$ cat src/rtl/wb_result_arbiter_if.sv
// wb_result_arbiter_if: producer-side and writeback-side signals of the result arbiter.
// The slave modport is the arbiter's view. The master modport is the view of the execution units
// and the register file.
interface wb_result_arbiter_if #(
  parameter int NUM_CH = 4,
  parameter int DATA_W = 32,
  parameter int RD_W   = 4
);
  logic [NUM_CH-1:0]        in_valid;
  logic [NUM_CH*RD_W-1:0]   in_rd;
  logic [NUM_CH*DATA_W-1:0] in_data;
  logic [NUM_CH-1:0]        in_ready;
  logic                     wb_ready;
  logic                     wb_valid;
  logic [RD_W-1:0]          wb_rd;
  logic [DATA_W-1:0]        wb_data;
  logic [NUM_CH-1:0]        busy;
  logic [NUM_CH-1:0]        ovf;

  modport slave (
    input  in_valid, in_rd, in_data, wb_ready,
    output in_ready, wb_valid, wb_rd, wb_data, busy, ovf
  );

  modport master (
    output in_valid, in_rd, in_data, wb_ready,
    input  in_ready, wb_valid, wb_rd, wb_data, busy, ovf
  );
endinterface

$ cat src/rtl/wb_result_arbiter.sv
// wb_result_arbiter: per-channel {Rd, result} FIFOs that drain into one registered writeback port.
// Arbitration mode is selected by the macro WB_ARB_ROUND_ROBIN_EN:
//   undefined -> fixed priority, the highest busy channel wins.
//   defined   -> round robin, the search starts at the RR pointer and moves upward.
// A full FIFO refuses a push even when it pops in the same cycle. A refused push sets the sticky ovf bit.
module wb_result_arbiter #(
  parameter int NUM_CH = 4,
  parameter int DATA_W = 32,
  parameter int RD_W   = 4,
  parameter int DEPTH  = 2
) (
  input  logic               clk,
  input  logic               rst_n,
  wb_result_arbiter_if.slave bus
);
  localparam int PTR_W = (DEPTH > 1) ? $clog2(DEPTH) : 1;
  localparam int CNT_W = PTR_W + 1;
  localparam int CH_W  = (NUM_CH > 1) ? $clog2(NUM_CH) : 1;

  logic [RD_W-1:0]   rd_mem_q   [NUM_CH][DEPTH];
  logic [DATA_W-1:0] data_mem_q [NUM_CH][DEPTH];
  logic [PTR_W-1:0]  wr_ptr_q   [NUM_CH];
  logic [PTR_W-1:0]  rd_ptr_q   [NUM_CH];
  logic [CNT_W-1:0]  cnt_q      [NUM_CH];
  logic [NUM_CH-1:0] ovf_q;

  logic              wb_valid_q;
  logic [RD_W-1:0]   wb_rd_q;
  logic [DATA_W-1:0] wb_data_q;

  logic [NUM_CH-1:0] full;
  logic [NUM_CH-1:0] not_empty;
  logic [NUM_CH-1:0] push;
  logic [NUM_CH-1:0] drop;
  logic [NUM_CH-1:0] pop;
  logic              load;
  logic              grant_vld;
  logic [CH_W-1:0]   gnt_idx;

  // Occupancy flags are derived only from the counters, never from this cycle's pop.
  always_comb begin
    full      = '0;
    not_empty = '0;
    for (int i = 0; i < NUM_CH; i++) begin
      full[i]      = (cnt_q[i] == CNT_W'(DEPTH));
      not_empty[i] = (cnt_q[i] != '0);
    end
  end

  assign push      = bus.in_valid & ~full;
  assign drop      = bus.in_valid & full;
  assign load      = ~wb_valid_q | bus.wb_ready;
  assign grant_vld = load & (|not_empty);

`ifdef WB_ARB_ROUND_ROBIN_EN
  logic [CH_W-1:0] rr_ptr_q;
  logic [CH_W-1:0] rr_ptr_d;
  logic [CH_W-1:0] cand;

  // Round robin: scan downward from the farthest candidate so the nearest busy one is taken last.
  always_comb begin
    gnt_idx = '0;
    cand    = '0;
    for (int k = NUM_CH - 1; k >= 0; k--) begin
      cand = CH_W'((int'(rr_ptr_q) + k) % NUM_CH);
      if (not_empty[cand]) begin
        gnt_idx = cand;
      end
    end
  end

  // The pointer moves to the channel just past the one granted.
  always_comb begin
    rr_ptr_d = rr_ptr_q;
    if (grant_vld) begin
      rr_ptr_d = (gnt_idx == CH_W'(NUM_CH - 1)) ? '0 : gnt_idx + 1'b1;
    end
  end

  // RR pointer register
  always_ff @(posedge clk or negedge rst_n) begin
    if (!rst_n) begin
      rr_ptr_q <= '0;
    end else begin
      rr_ptr_q <= rr_ptr_d;
    end
  end
`else
  // Fixed priority: the highest busy index wins because the loop ascends.
  always_comb begin
    gnt_idx = '0;
    for (int i = 0; i < NUM_CH; i++) begin
      if (not_empty[i]) begin
        gnt_idx = CH_W'(i);
      end
    end
  end
`endif

  // One-hot pop toward the granted FIFO
  always_comb begin
    pop = '0;
    for (int i = 0; i < NUM_CH; i++) begin
      pop[i] = grant_vld && (gnt_idx == CH_W'(i));
    end
  end

  // FIFO pointers, occupancy and sticky overflow. Pointers wrap naturally because DEPTH is a power of two.
  always_ff @(posedge clk or negedge rst_n) begin
    if (!rst_n) begin
      for (int i = 0; i < NUM_CH; i++) begin
        wr_ptr_q[i] <= '0;
        rd_ptr_q[i] <= '0;
        cnt_q[i]    <= '0;
      end
      ovf_q <= '0;
    end else begin
      for (int i = 0; i < NUM_CH; i++) begin
        if (push[i]) begin
          wr_ptr_q[i] <= wr_ptr_q[i] + 1'b1;
        end
        if (pop[i]) begin
          rd_ptr_q[i] <= rd_ptr_q[i] + 1'b1;
        end
        if (push[i] && !pop[i]) begin
          cnt_q[i] <= cnt_q[i] + CNT_W'(1);
        end else if (pop[i] && !push[i]) begin
          cnt_q[i] <= cnt_q[i] - CNT_W'(1);
        end
        if (drop[i]) begin
          ovf_q[i] <= 1'b1;
        end
      end
    end
  end

  // FIFO storage. Contents are left unreset because the counters decide what is valid.
  always_ff @(posedge clk) begin
    for (int i = 0; i < NUM_CH; i++) begin
      if (push[i]) begin
        rd_mem_q[i][wr_ptr_q[i]]   <= bus.in_rd[i*RD_W +: RD_W];
        data_mem_q[i][wr_ptr_q[i]] <= bus.in_data[i*DATA_W +: DATA_W];
      end
    end
  end

  // Writeback register. It holds its payload when idle or stalled.
  always_ff @(posedge clk or negedge rst_n) begin
    if (!rst_n) begin
      wb_valid_q <= 1'b0;
      wb_rd_q    <= '0;
      wb_data_q  <= '0;
    end else if (load) begin
      wb_valid_q <= grant_vld;
      if (grant_vld) begin
        wb_rd_q   <= rd_mem_q[gnt_idx][rd_ptr_q[gnt_idx]];
        wb_data_q <= data_mem_q[gnt_idx][rd_ptr_q[gnt_idx]];
      end
    end
  end

  assign bus.in_ready = ~full;
  assign bus.busy     = not_empty;
  assign bus.ovf      = ovf_q;
  assign bus.wb_valid = wb_valid_q;
  assign bus.wb_rd    = wb_rd_q;
  assign bus.wb_data  = wb_data_q;

endmodule
$ cat src/flat_wrapper.sv
// flat-port wrapper written by rule: the top's interface ports become plain ports
module wb_result_arbiter_flat 
#(
  parameter int NUM_CH = 4,
  parameter int DATA_W = 32,
  parameter int RD_W   = 4,
  parameter int DEPTH  = 2
)
  (clk, rst_n, bus_in_valid, bus_in_rd, bus_in_data, bus_wb_ready, bus_in_ready, bus_wb_valid, bus_wb_rd, bus_wb_data, bus_busy, bus_ovf);
  wb_result_arbiter_if #(.NUM_CH(NUM_CH), .DATA_W(DATA_W), .RD_W(RD_W)) bus_i ();
  input  logic clk;
  input  logic rst_n;
  input wire logic [$bits(bus_i.in_valid)-1:0] bus_in_valid;
  input wire logic [$bits(bus_i.in_rd)-1:0] bus_in_rd;
  input wire logic [$bits(bus_i.in_data)-1:0] bus_in_data;
  input wire logic [$bits(bus_i.wb_ready)-1:0] bus_wb_ready;
  output wire logic [$bits(bus_i.in_ready)-1:0] bus_in_ready;
  output wire logic [$bits(bus_i.wb_valid)-1:0] bus_wb_valid;
  output wire logic [$bits(bus_i.wb_rd)-1:0] bus_wb_rd;
  output wire logic [$bits(bus_i.wb_data)-1:0] bus_wb_data;
  output wire logic [$bits(bus_i.busy)-1:0] bus_busy;
  output wire logic [$bits(bus_i.ovf)-1:0] bus_ovf;
  assign bus_i.in_valid = bus_in_valid;
  assign bus_i.in_rd = bus_in_rd;
  assign bus_i.in_data = bus_in_data;
  assign bus_i.wb_ready = bus_wb_ready;
  assign bus_in_ready = bus_i.in_ready;
  assign bus_wb_valid = bus_i.wb_valid;
  assign bus_wb_rd = bus_i.wb_rd;
  assign bus_wb_data = bus_i.wb_data;
  assign bus_busy = bus_i.busy;
  assign bus_ovf = bus_i.ovf;
  wb_result_arbiter #(.NUM_CH(NUM_CH), .DATA_W(DATA_W), .RD_W(RD_W), .DEPTH(DEPTH)) u_core (.clk(clk), .rst_n(rst_n), .bus(bus_i));
endmodule
$ cat config.mk
export PLATFORM = ihp-sg13g2
export DESIGN_NAME = wb_result_arbiter_flat
export DESIGN_NICKNAME = d
export VERILOG_FILES = /design/src/rtl/wb_result_arbiter_if.sv /design/src/rtl/wb_result_arbiter.sv /design/src/flat_wrapper.sv
export SDC_FILE = /design/constraint.sdc
export NUM_CORES = 1
export LEC_CHECK = 0
export BUFFER_PORTS_ARGS = -buffer_cell sg13g2_buf_2
export CORE_UTILIZATION = 35
export DETAILED_ROUTE_END_ITERATION = 8
export SYNTH_ARGS = -nofsm -noshare
export SYNTH_HDL_FRONTEND = slang
export SYNTH_SLANG_ARGS = --single-unit
$ cat constraint.sdc
create_clock -name clk -period 2.1 [get_ports clk]
set_input_delay 0.525 -clock clk [delete_from_list [all_inputs] [get_ports clk]]
set_output_delay 0.525 -clock clk [all_outputs]
set_load 0.02 [all_outputs]
$ cat ihp-sg13g2_excerpts/config.mk
# Excerpt of ihp-sg13g2/config.mk
# A value set with ?= is a default, which the design's own settings replace.
export DONT_USE_CELLS += \
sg13g2_lgcp_1 \
sg13g2_sighold \
sg13g2_slgcp_1 \
sg13g2_dfrbp_2
export MIN_ROUTING_LAYER    ?= Metal2
export MAX_ROUTING_LAYER    ?= Metal5
$ cat ihp-sg13g2_excerpts/tech.lef
# Excerpt of ihp-sg13g2/lef/sg13g2_tech.lef
LAYER Metal2
  TYPE ROUTING ;
  DIRECTION VERTICAL ;
  PITCH 0.48 ;
  WIDTH 0.20 ;
END Metal2
LAYER Metal3
  TYPE ROUTING ;
  DIRECTION HORIZONTAL ;
  PITCH 0.42 ;
  WIDTH 0.20 ;
END Metal3
LAYER Metal4
  TYPE ROUTING ;
  DIRECTION VERTICAL ;
  PITCH 0.48 ;
  WIDTH 0.20 ;
END Metal4
LAYER Metal5
  TYPE ROUTING ;
  DIRECTION HORIZONTAL ;
  PITCH 0.42 ;
  WIDTH 0.20 ;
END Metal5
# Excerpt of ihp-sg13g2/lef/sg13g2_stdcell.lef
SITE CoreSite
  CLASS CORE ;
  SIZE 0.48 BY 3.78 ;
END CoreSite
$ cat ihp-sg13g2_excerpts/setRC.tcl
# Excerpt of ihp-sg13g2/setRC.tcl
# Resistance in kohm and capacitance in pF, per um of wire. Final timing uses extracted values instead.
set_layer_rc -layer Metal2 -resistance 2.53519E-03 -capacitance 1.69121E-04
set_layer_rc -layer Metal3 -resistance 1.54329E-03 -capacitance 1.82832E-04
set_layer_rc -layer Metal4 -resistance 6.31424E-04 -capacitance 1.66454E-04
set_layer_rc -layer Metal5 -resistance 6.84051E-04 -capacitance 8.57431E-05
set_wire_rc -signal -resistance 2.07259E-03 -capacitance 1.73072E-04
set_wire_rc -clock -resistance 2.48603E-03 -capacitance 1.44812E-04
$ cat ihp-sg13g2_excerpts/cells.lib
/* Parts of the Liberty data used for synthesis and timing (excerpt, values as in the source).
   Cells: for some kinds of gate, the type with the most instances after synthesis of run 1. It also
   covers part of the worst setup path after synthesis of run 1. Some of that path's arcs have their
   delay table, in full. Everything else is left out. */
/* ihp-sg13g2/lib/sg13g2_stdcell_typ_1p20V_25C.lib */
library (sg13g2_stdcell_typ_1p20V_25C) {
  delay_model : table_lookup;
  capacitive_load_unit (1,pf);
  leakage_power_unit : "1pW";
  time_unit : "1ns";
  voltage_unit : "1V";
  nom_temperature : 25;
  nom_voltage : 1.2;
  operating_conditions (sg13g2_stdcell_typ_1p20V_25C) {
    process : 1;
    temperature : 25;
    voltage : 1.2;
  }
  lu_table_template (TIMING_DELAY_7x7ds1) {
    variable_1 : input_net_transition;
    variable_2 : total_output_net_capacitance;
  }
  cell (sg13g2_buf_1) {
    area : 7.2576;
    pin (X) {
      direction : "output";
      function : "A";
      timing () {
        related_pin : "A";
        timing_sense : positive_unate;
        timing_type : combinational;
        cell_rise (TIMING_DELAY_7x7ds1) {
          index_1 ("0.0186, 0.0966, 0.174, 0.3294, 0.6408, 1.263, 2.5074");
          index_2 ("0.001, 0.0234, 0.039, 0.0648, 0.108, 0.18, 0.3");
          values ( \
            "0.0497009, 0.115315, 0.158891, 0.230819, 0.350969, 0.551218, 0.884669", \
            "0.0829743, 0.149228, 0.192875, 0.26469, 0.385024, 0.585176, 0.91895", \
            "0.103788, 0.170779, 0.214343, 0.286279, 0.406452, 0.606907, 0.940268", \
            "0.132908, 0.202704, 0.246186, 0.317797, 0.437829, 0.63809, 0.971759", \
            "0.172056, 0.249008, 0.292117, 0.363637, 0.483223, 0.683356, 1.01661", \
            "0.224761, 0.315172, 0.358203, 0.429152, 0.5489, 0.747993, 1.08054", \
            "0.295565, 0.406667, 0.45348, 0.525325, 0.64542, 0.845755, 1.1786" \
          );
        }
      }
    }
    pin (A) {
      direction : "input";
      capacitance : 0.00226339;
      rise_capacitance : 0.00229273;
      fall_capacitance : 0.00223405;
    }
  }
  cell (sg13g2_dfrbpq_1) {
    area : 48.9888;
    cell_leakage_power : 510.516;
    pin (Q) {
      direction : "output";
      function : "IQ";
    }
    pin (CLK) {
      direction : "input";
      capacitance : 0.00276968;
      rise_capacitance : 0.00296935;
      fall_capacitance : 0.00253673;
    }
    pin (D) {
      direction : "input";
      capacitance : 0.00141962;
      rise_capacitance : 0.00140953;
      fall_capacitance : 0.00142972;
    }
    pin (RESET_B) {
      direction : "input";
      capacitance : 0.00508666;
      rise_capacitance : 0.00509659;
      fall_capacitance : 0.00507838;
    }
    ff (IQ,IQN) {
      clear : "RESET_B'";
      clocked_on : "CLK";
      next_state : "D";
    }
  }
  cell (sg13g2_inv_1) {
    area : 5.4432;
    cell_leakage_power : 63.0032;
    pin (Y) {
      direction : "output";
      function : "!(A)";
    }
    pin (A) {
      direction : "input";
      capacitance : 0.00286745;
      rise_capacitance : 0.0029192;
      fall_capacitance : 0.00281571;
    }
  }
  cell (sg13g2_mux2_1) {
    area : 18.144;
    cell_leakage_power : 246.339;
    pin (X) {
      direction : "output";
      function : "(!S*A0)+(S*A1)";
    }
    pin (A0) {
      direction : "input";
      capacitance : 0.00278055;
      rise_capacitance : 0.00282301;
      fall_capacitance : 0.00273808;
    }
    pin (A1) {
      direction : "input";
      capacitance : 0.00288461;
      rise_capacitance : 0.0029269;
      fall_capacitance : 0.00284232;
    }
    pin (S) {
      direction : "input";
      capacitance : 0.00505031;
      rise_capacitance : 0.00509659;
      fall_capacitance : 0.00500403;
    }
  }
  cell (sg13g2_nand2_1) {
    area : 7.2576;
    cell_leakage_power : 81.2456;
    pin (Y) {
      direction : "output";
      function : "!(A*B)";
      timing () {
        related_pin : "A";
        timing_sense : negative_unate;
        timing_type : combinational;
        cell_fall (TIMING_DELAY_7x7ds1) {
          index_1 ("0.0186, 0.0966, 0.174, 0.3294, 0.6408, 1.263, 2.5074");
          index_2 ("0.001, 0.0234, 0.039, 0.0648, 0.108, 0.18, 0.3");
          values ( \
            "0.0301493, 0.124142, 0.187883, 0.29313, 0.469409, 0.762919, 1.25192", \
            "0.0529312, 0.165599, 0.230177, 0.335584, 0.511926, 0.805905, 1.2946", \
            "0.0657727, 0.201198, 0.27019, 0.377409, 0.55381, 0.84744, 1.33675", \
            "0.083334, 0.257155, 0.338092, 0.455491, 0.636576, 0.930417, 1.41947", \
            "0.108238, 0.339725, 0.442995, 0.58445, 0.789091, 1.09727, 1.58804", \
            "0.142924, 0.458353, 0.594399, 0.778627, 1.03151, 1.38982, 1.91688", \
            "0.191579, 0.617376, 0.80621, 1.05328, 1.38733, 1.84044, 2.47157" \
          );
        }
      }
    }
    pin (A) {
      direction : "input";
      capacitance : 0.00288593;
      rise_capacitance : 0.00292764;
      fall_capacitance : 0.00284422;
    }
    pin (B) {
      direction : "input";
      capacitance : 0.00297812;
      rise_capacitance : 0.00309603;
      fall_capacitance : 0.0028602;
    }
  }
  cell (sg13g2_o21ai_1) {
    area : 9.072;
    cell_leakage_power : 126.64;
    pin (Y) {
      direction : "output";
      function : "!((A1+A2)*B1)";
    }
    pin (A1) {
      direction : "input";
      capacitance : 0.00337155;
      rise_capacitance : 0.00346418;
      fall_capacitance : 0.00327892;
    }
    pin (A2) {
      direction : "input";
      capacitance : 0.0033406;
      rise_capacitance : 0.00352754;
      fall_capacitance : 0.00315366;
    }
    pin (B1) {
      direction : "input";
      capacitance : 0.00320963;
      rise_capacitance : 0.00329962;
      fall_capacitance : 0.00311964;
    }
  }
}
# Cells and area after synthesis of run 1, for the excerpt's cell types
# cell n area_um2
set synth_cell_usage {}
lappend synth_cell_usage {dfrbpq_1 345 16901.1}
lappend synth_cell_usage {inv_1 298 1622.1}
lappend synth_cell_usage {mux2_1 254 4608.6}
lappend synth_cell_usage {nand2_1 48 348.4}
lappend synth_cell_usage {o21ai_1 46 417.3}
lappend synth_cell_usage {buf_1 13 94.3}
lappend synth_cell_usage {{types not in the excerpt (24)} 275 5483.1}
lappend synth_cell_usage {{all cells} 1279 29474.9}

# Cell delays on the worst setup path before layout of run 1
# No wires, ideal clock.
dict set report synth_path_start {
  kind {input to register}
  input_arrival_ns 0.5250
}
# cell arc edges input_transition_ns load_pF arc_delay_ns t_out_ns
set synth_path_arcs {}
lappend synth_path_arcs {buf_1 {A -> X} {rise -> rise} 0.0000 0.0202 0.0978 0.6228}
lappend synth_path_arcs {nand2_1 {A -> Y} {rise -> fall} 0.0907 0.0079 0.0855 0.7084}
lappend synth_path_arcs {nor2_1 {B -> Y} {fall -> rise} 0.0680 0.0027 0.0603 0.7687}
lappend synth_path_arcs {buf_2 {A -> X} {rise -> rise} 0.0506 0.0386 0.1293 0.8981}
lappend synth_path_arcs {buf_2 {A -> X} {rise -> rise} 0.0885 0.0510 0.1666 1.0646}
lappend synth_path_arcs {mux2_1 {S -> X} {rise -> fall} 0.1128 0.0014 0.1777 1.2423}
dict set report synth_capture {
  arrival_time_ns 1.2423
  t_required_ns 1.9784
  slack_ns 0.7360
}

==> results of run 1 <==
-- worst max-delay path: stages, from the launching register on --
cell      delay [ns]
dfrbpq_1        0.23
nor2_2          0.14
mux2_1          0.19
a221oi_1        0.18
buf_2           0.22
buf_2           0.15
buf_1           0.23
mux4_1          0.20
a221oi_1        0.15
-- worst max-delay path by stage --
stage	end	slack (ns)	depth (start not counted)
6_report	u_core.bus.wb_data[21]	0.24	8
3_5_place_dp	u_core.bus.wb_data[23]	0.27	8
3_3_place_gp	u_core.bus.wb_data[23]	0.34	8
4_1_cts	u_core.bus.wb_data[21]	0.25	8
2_1_floorplan	u_core.data_mem_q[0][32]	0.74	6
5_1_grt	u_core.bus.wb_data[21]	0.11	8
-- cell families after synthesis --
family,synth area share (%)
XOR/XNOR,0.394
AND/OR/NAND/NOR,3.31
flip-flops,57.3
buffers and inverters,10.2
other,0.0246
multiplexers,24.9
AO/OA/AOI/OAI,3.78
-- routing by layer --
metal / wire, um / track usage [%]
Metal2: 30500 / 17.1
Metal5: 0 / 0
Metal4: 822 / 0.0762
Metal3: 28200 / 12.7
-- cell type report --
type	instances	area, sq um	share of cell area, %
Clock inverter	1	5.44	0.0153
Tie cell	288	2090	5.87
Inverter	298	1620	4.56
Timing Repair Buffer	318	2780	7.82
Sequential cell	345	16900	47.5
Multi-Input combinational cell	556	9560	26.9
Clock buffer	58	2630	7.39
-- sequential cells by signal (all words and copies together), names as in the netlist --
signal and count:
u_core.bus.ovf 4, u_core.bus.wb_data 32, u_core.bus.wb_rd 4, u_core.bus.wb_valid 1
u_core.cnt_q 8, u_core.data_mem_q 256, u_core.rd_mem_q 32, u_core.rd_ptr_q 4
u_core.wr_ptr_q 4
-- per-stage QoR --
step / setup slack, ns / power (mW) / std cells / instance area (sq um) / utilization (%)
final: 0.244 / 28.9 / 1864 / 35600 / 42.7
after global routing: 0.112 / 30.2 / 1864 / 35600 / 42.7
after CTS: 0.252 / 29.1 / 1864 / 35600 / 42.7
after detailed placement: 0.268 / 23.0 / 1805 / 33000 / 39.6
after global placement: 0.338 / 22.8 / 1805 / 33000 / 39.6
after floorplan: 0.736 / 21.2 / 1566 / 31600 / -
-- power by group through the flow --
stage	registers, mW	logic, mW	clock network [mW]
2_1_floorplan	14.3	6.84	0
3_3_place_gp	14.5	8.21	0
3_5_place_dp	14.6	8.36	0
4_1_cts	14.6	8.41	6.07
5_1_grt	14.8	9.10	6.32
6_report	14.5	8.32	6.01
-- placed cells by master, fill, tap and decap left out, drive strengths merged --
| cell | count |
|---|---|
| and3 | 2 |
| inv | 299 |
| dfrbpq | 345 |
| nor3 | 3 |
| a21o | 4 |
| or2 | 2 |
| nor2 | 46 |
| o21ai | 46 |
| buf | 376 |
| xor2 | 1 |
| nand3 | 7 |
| xnor2 | 7 |
| and2 | 3 |
| nand2 | 48 |
| mux2 | 254 |
| a21oi | 12 |
| nor2b | 8 |
| tiehi | 288 |
| nand2b | 2 |
| a221oi | 37 |
| nor4 | 2 |
| mux4 | 72 |
==> results.md, run 1 <==
- Share of layout cells above drive strength 1: 16.0%
- RSZ-0062 raised after global routing: no
- Worst VDD drop: 11800 uV
- # fillers: 4845
- Synth area leader: dfrbpq_1
- Worst Path Required: roughly 2.2 ns
- Tcrit/Tclk final: about nine tenths
- Htree depth: 3
- Syn Inst Count: 1279
- Via count: approximately 10000
- Core Area: 83300 sq um
- Clk sinks: between 300 and 400
- Global Route Usage Sum: 7.39%
- Clk pwr share: approximately a fifth
- Synthesized area: 29500 sq um
- Cell Rows: 76
- Post-synth top cells: dfrbpq_1, inv_1, mux2_1
- Avg WL per Cell: approximately 32 um
- DR vias/cell: ~5.4
- Die W: 325 um
- Die H: ~330 um
- Tapcells: 0
- Max-cap violations: 0
- Combinational share of power: about 29%
- Hold-fix buffers at CTS: 0
- Bufs on Longest Clock Path: 3
- Fmax: between 0.5 and 0.6 GHz
- Largest net degree at the start of global routing: 9
- P_int: approximately 22 mW
- Max-fanout violation count: 0
- Outcome: finished clean
- Final setup viols: 0
- Yosys warns: 1
- Port buffer count: 199
- Worst Setup SP: u_core.cnt_q[4]
- Vias in the first global route: 11300
- Sequential share of the synthesized area: between 50% and 60%
- Worst reg2reg path depth: 8
- Post-DP HPWL: 47400 um
- FF-to-FF End: u_core.bus.wb_data[21]
- Top cells by area, synth: dfrbpq_1, mux2_1, mux4_1, inv_1, a221oi_1
- CP startpoint kind: register
- Cts repair resizes: 0
- Post-route minimum period: 1.86 ns
- Post-CTS Setup Bufs: 0
- Top FF cell, synth: dfrbpq_1
- Hold WS: 0.280 ns
- CTS tree: done
- Number of buffers created by CTS: between 50 and 60
- FF+latch count, synth: ~350
- Drt drc: 0
- CTS clk-pin slew, worst paths: around 0.02 ns
- Slew headroom: between 80% and 90%
- Post-Route Skew: 0.00754 ns
- Max FO, Critical Path: 8
- First-pass GRT wire length: a little under 90000 um
- Yosys top cell area share: 57.3%
- Net switching power: slightly below 7 mW
- DRT Pass-1 Iters: 4
- Worst-margin pin slew: ~0.42 ns
- Setup CP Type: reg -> reg
- Area delta synth->final: 20.8%
- Hold crit path type: reg -> reg
- ANT cells: 0
- Layout Nets: between 2000 and 2500
- Average size of a mapped cell: approximately 23 sq um
- Worst reg-to-reg setup slack: roughly 0.24 ns
- Clock root buffer master: buf_16
- Die area: between 100000 and 150000 sq um
- Cell variety after synth: 30
- I/O Pins: 200
- Cell with the most instances after synthesis: dfrbpq_1
- Gpl congestion: between 0.5 and 0.6
- Final Max Slew Viols: 0
- Worst setup EP type: register
- First-iteration detailed-routing DRC count: 413
- Final Hold Viols: 0
- Hold_sp: u_core.rd_ptr_q[0]
- Hold depth: 1
- Worst-Skew Late Latency: about 0.28 ns
- Register share of total power: around half
- GR Overflow Total: 0
- Initial antenna violation count: 0
- Setup Total Neg Slack: 0 ns
- Reg-to-Reg Start: u_core.cnt_q[4]
- Initial core utilization: roughly 35%
- Post-DRT Antenna Nets: 0
- P_leak: around 3200 nW
- Worst Hold Endpoint: u_core.rd_ptr_q[0]
- Power per Cell Area: roughly 800 nW/um^2
- Sw Ratio: around a quarter
- Final WL: ~60000 um
- CP Data Arrival Time: just under 2 ns
Power figures use the tool's default switching activity.
==> inputs of run 2 (changes only) <==
- PLACE_DENSITY_LB_ADDON: unset -> 0.12
==> results.md, run 2 (same netlist as run 1, synthesis figures left out) <==
- Crit path cell chain: nor2_2 > mux2_1 > a221oi_1 > buf_2 > buf_8 > mux4_1 > a221oi_1
- Largest net degree at the start of global routing: 9
- Clock root buffer master: buf_16
- Commonest non-fill, non-tap cell in the layout: dfrbpq_1
- CP most frequent cell: a221oi_1
- Worst Setup SP: u_core.cnt_q[4]
- Share of layout cells above drive strength 1: about 17%
- Slew headroom: between 70 and 80%
- ANT cells: 0
- Final core utilization: 43.1%
- Hold crit path type: reg -> reg
- Bufs on Longest Clock Path: 3
- Vias in the first global route: between 10000 and 15000
- Pwr Total: 29.1 mW
- GR Overflow Total: 0
- P_leak: approximately 3200 nW
- Clk sinks: between 300 and 400
- Post-Route Skew: approximately 0.0079 ns
- DRT Pass-1 Iters: 4
- Hold-fix buffers at CTS: 0
- Avg WL per Cell: around 32 um
- Final setup viols: 0
- Die area: around 110000 sq um
- DR vias/cell: between 5 and 6
- Worst-margin pin slew: roughly 0.50 ns
- Setup CP Type: reg -> reg
- Worst VDD drop: 14400 uV
- Reg-to-Reg Start: u_core.cnt_q[4]
- Initial core utilization: between 30% and 40%
- Post-route minimum period: about 1.8 ns
- Cell Rows: 76
- Fmax: between 0.5 and 0.6 GHz
- CP Data Arrival Time: ~1.9 ns
- RSZ-0062 raised after global routing: no
- Commonest non-fill, non-tap cells in the layout: dfrbpq_1, inv_1, tiehi, mux2_1, buf_2
- Final Hold Viols: 0
- Power per Cell Area: ~800 nW/um^2
- Die H: roughly 330 um
- First-iteration detailed-routing DRC count: slightly above 300
- Gpl congestion: a little over 0.5
- Initial antenna violation count: 0
- Tapcells: 0
- Final WL: 60400 um
- Layout Nets: 2013
- Global Route Usage Sum: about 7.5%
- Port buffer count: just under 200
- Tcrit/Tclk final: 85.8%
- Setup Total Neg Slack: 0 ns
- I/O Pins: 200
- Max-fanout violation count: 0
- CP max stage cell: a221oi_1
- Via count: ~10000
- CP startpoint kind: register
- CTS tree: done
- Htree depth: 3
- Area delta synth->final: 21.8%
- Final Max Slew Viols: 0
- Worst setup EP type: register
- CTS clk-pin slew, worst paths: about 0.020 ns
- Post-DP HPWL: 47700 um
- Worst-Skew Late Latency: 0.28 ns
- Max-cap violations: 0
- Max FO, Critical Path: 8
- Worst Path Required: about 2.2 ns
- Number of flip-flops in the largest register: 256
- Post-CTS Setup Bufs: 0
- Hold_sp: u_core.rd_ptr_q[3]
- Drt drc: 0
- Number of buffers created by CTS: 53
- Die W: approximately 330 um
- Cts repair resizes: 0
- Delay of the slowest critical-path stage: about 0.43 ns
- Outcome: finished clean
- Post-DRT Antenna Nets: 0
- First-pass GRT wire length: slightly below 90000 um
- Core Area: 83300 sq um
==> run 2: cell types whose count changed in the layout (fill, tap and decap cells not counted) <==
cell	before	now
buf_1	81	68
buf_2	232	224
buf_4	3	9
buf_8	2	19
==> run 2: worst paths after layout <==
kind / to / slack [ns] / cells past startpoint
hold reg to reg: u_core.rd_ptr_q[3] / 0.28 / 1
setup / recovery: u_core.bus.wb_data[25] / 0.30 / 7
min in group asynchronous: u_core.bus.wb_data[14] / 0.62 / 1
max in group asynchronous: u_core.cnt_q[2] / 1.03 / 3
hold / removal: u_core.rd_ptr_q[3] / 0.28 / 1
setup reg to reg: u_core.bus.wb_data[25] / 0.30 / 7
==> run 2: power by group <==
| part | switching [mW] | internal, mW | total [mW] |
|---|---|---|---|
| clock | 2.03 | 4.01 | 6.05 |
| combinational | 3.61 | 4.95 | 8.56 |
| sequential | 1.13 | 13.4 | 14.5 |
==> run 2: stage by stage <==
step | cell area (sq um) | hold slack (ns) | setup WS [ns] | instances
global placement | 33300 | 0.272 | 0.294 | 1807
finish | 35900 | 0.278 | 0.299 | 1866
CTS | 35900 | 0.281 | 0.270 | 1866
detailed placement | 33300 | 0.274 | 0.278 | 1807
global route | 35900 | 0.300 | 0.129 | 1866
floorplan | 31600 | 0.256 | 0.736 | 1566
==> run 2: worst max-delay path, delay by kind of cell (launching register included) <==
| family | cells | cell delay [ns] |
|---|---|---|
| AO/OA/AOI/OAI | 2 | 0.58 |
| buffers and inverters | 2 | 0.38 |
| multiplexers | 2 | 0.33 |
| flip-flops | 1 | 0.23 |
| AND/OR/NAND/NOR | 1 | 0.14 |
==> run 2: area by class of cell <==
cell class	instances	area, sq um
timing repair buffer	320	3100
clock buffer	58	2630
tie	288	2090
multi-input combinational	556	9560
fill	4922	47400
clock inverter	1	5.44
inverter	298	1620
sequential	345	16900
==> run 2: per-layer routing <==
| layer | vias up | wire (um) | global-route usage [%] |
|---|---|---|---|
| Metal1 | 5482 | - | - |
| Metal2 | 4429 | 30700 | 16.8 |
| Metal3 | 33 | 29500 | 13.3 |
| Metal4 | 0 | 265 | 0.0562 |
| Metal5 | - | 0 | 0 |
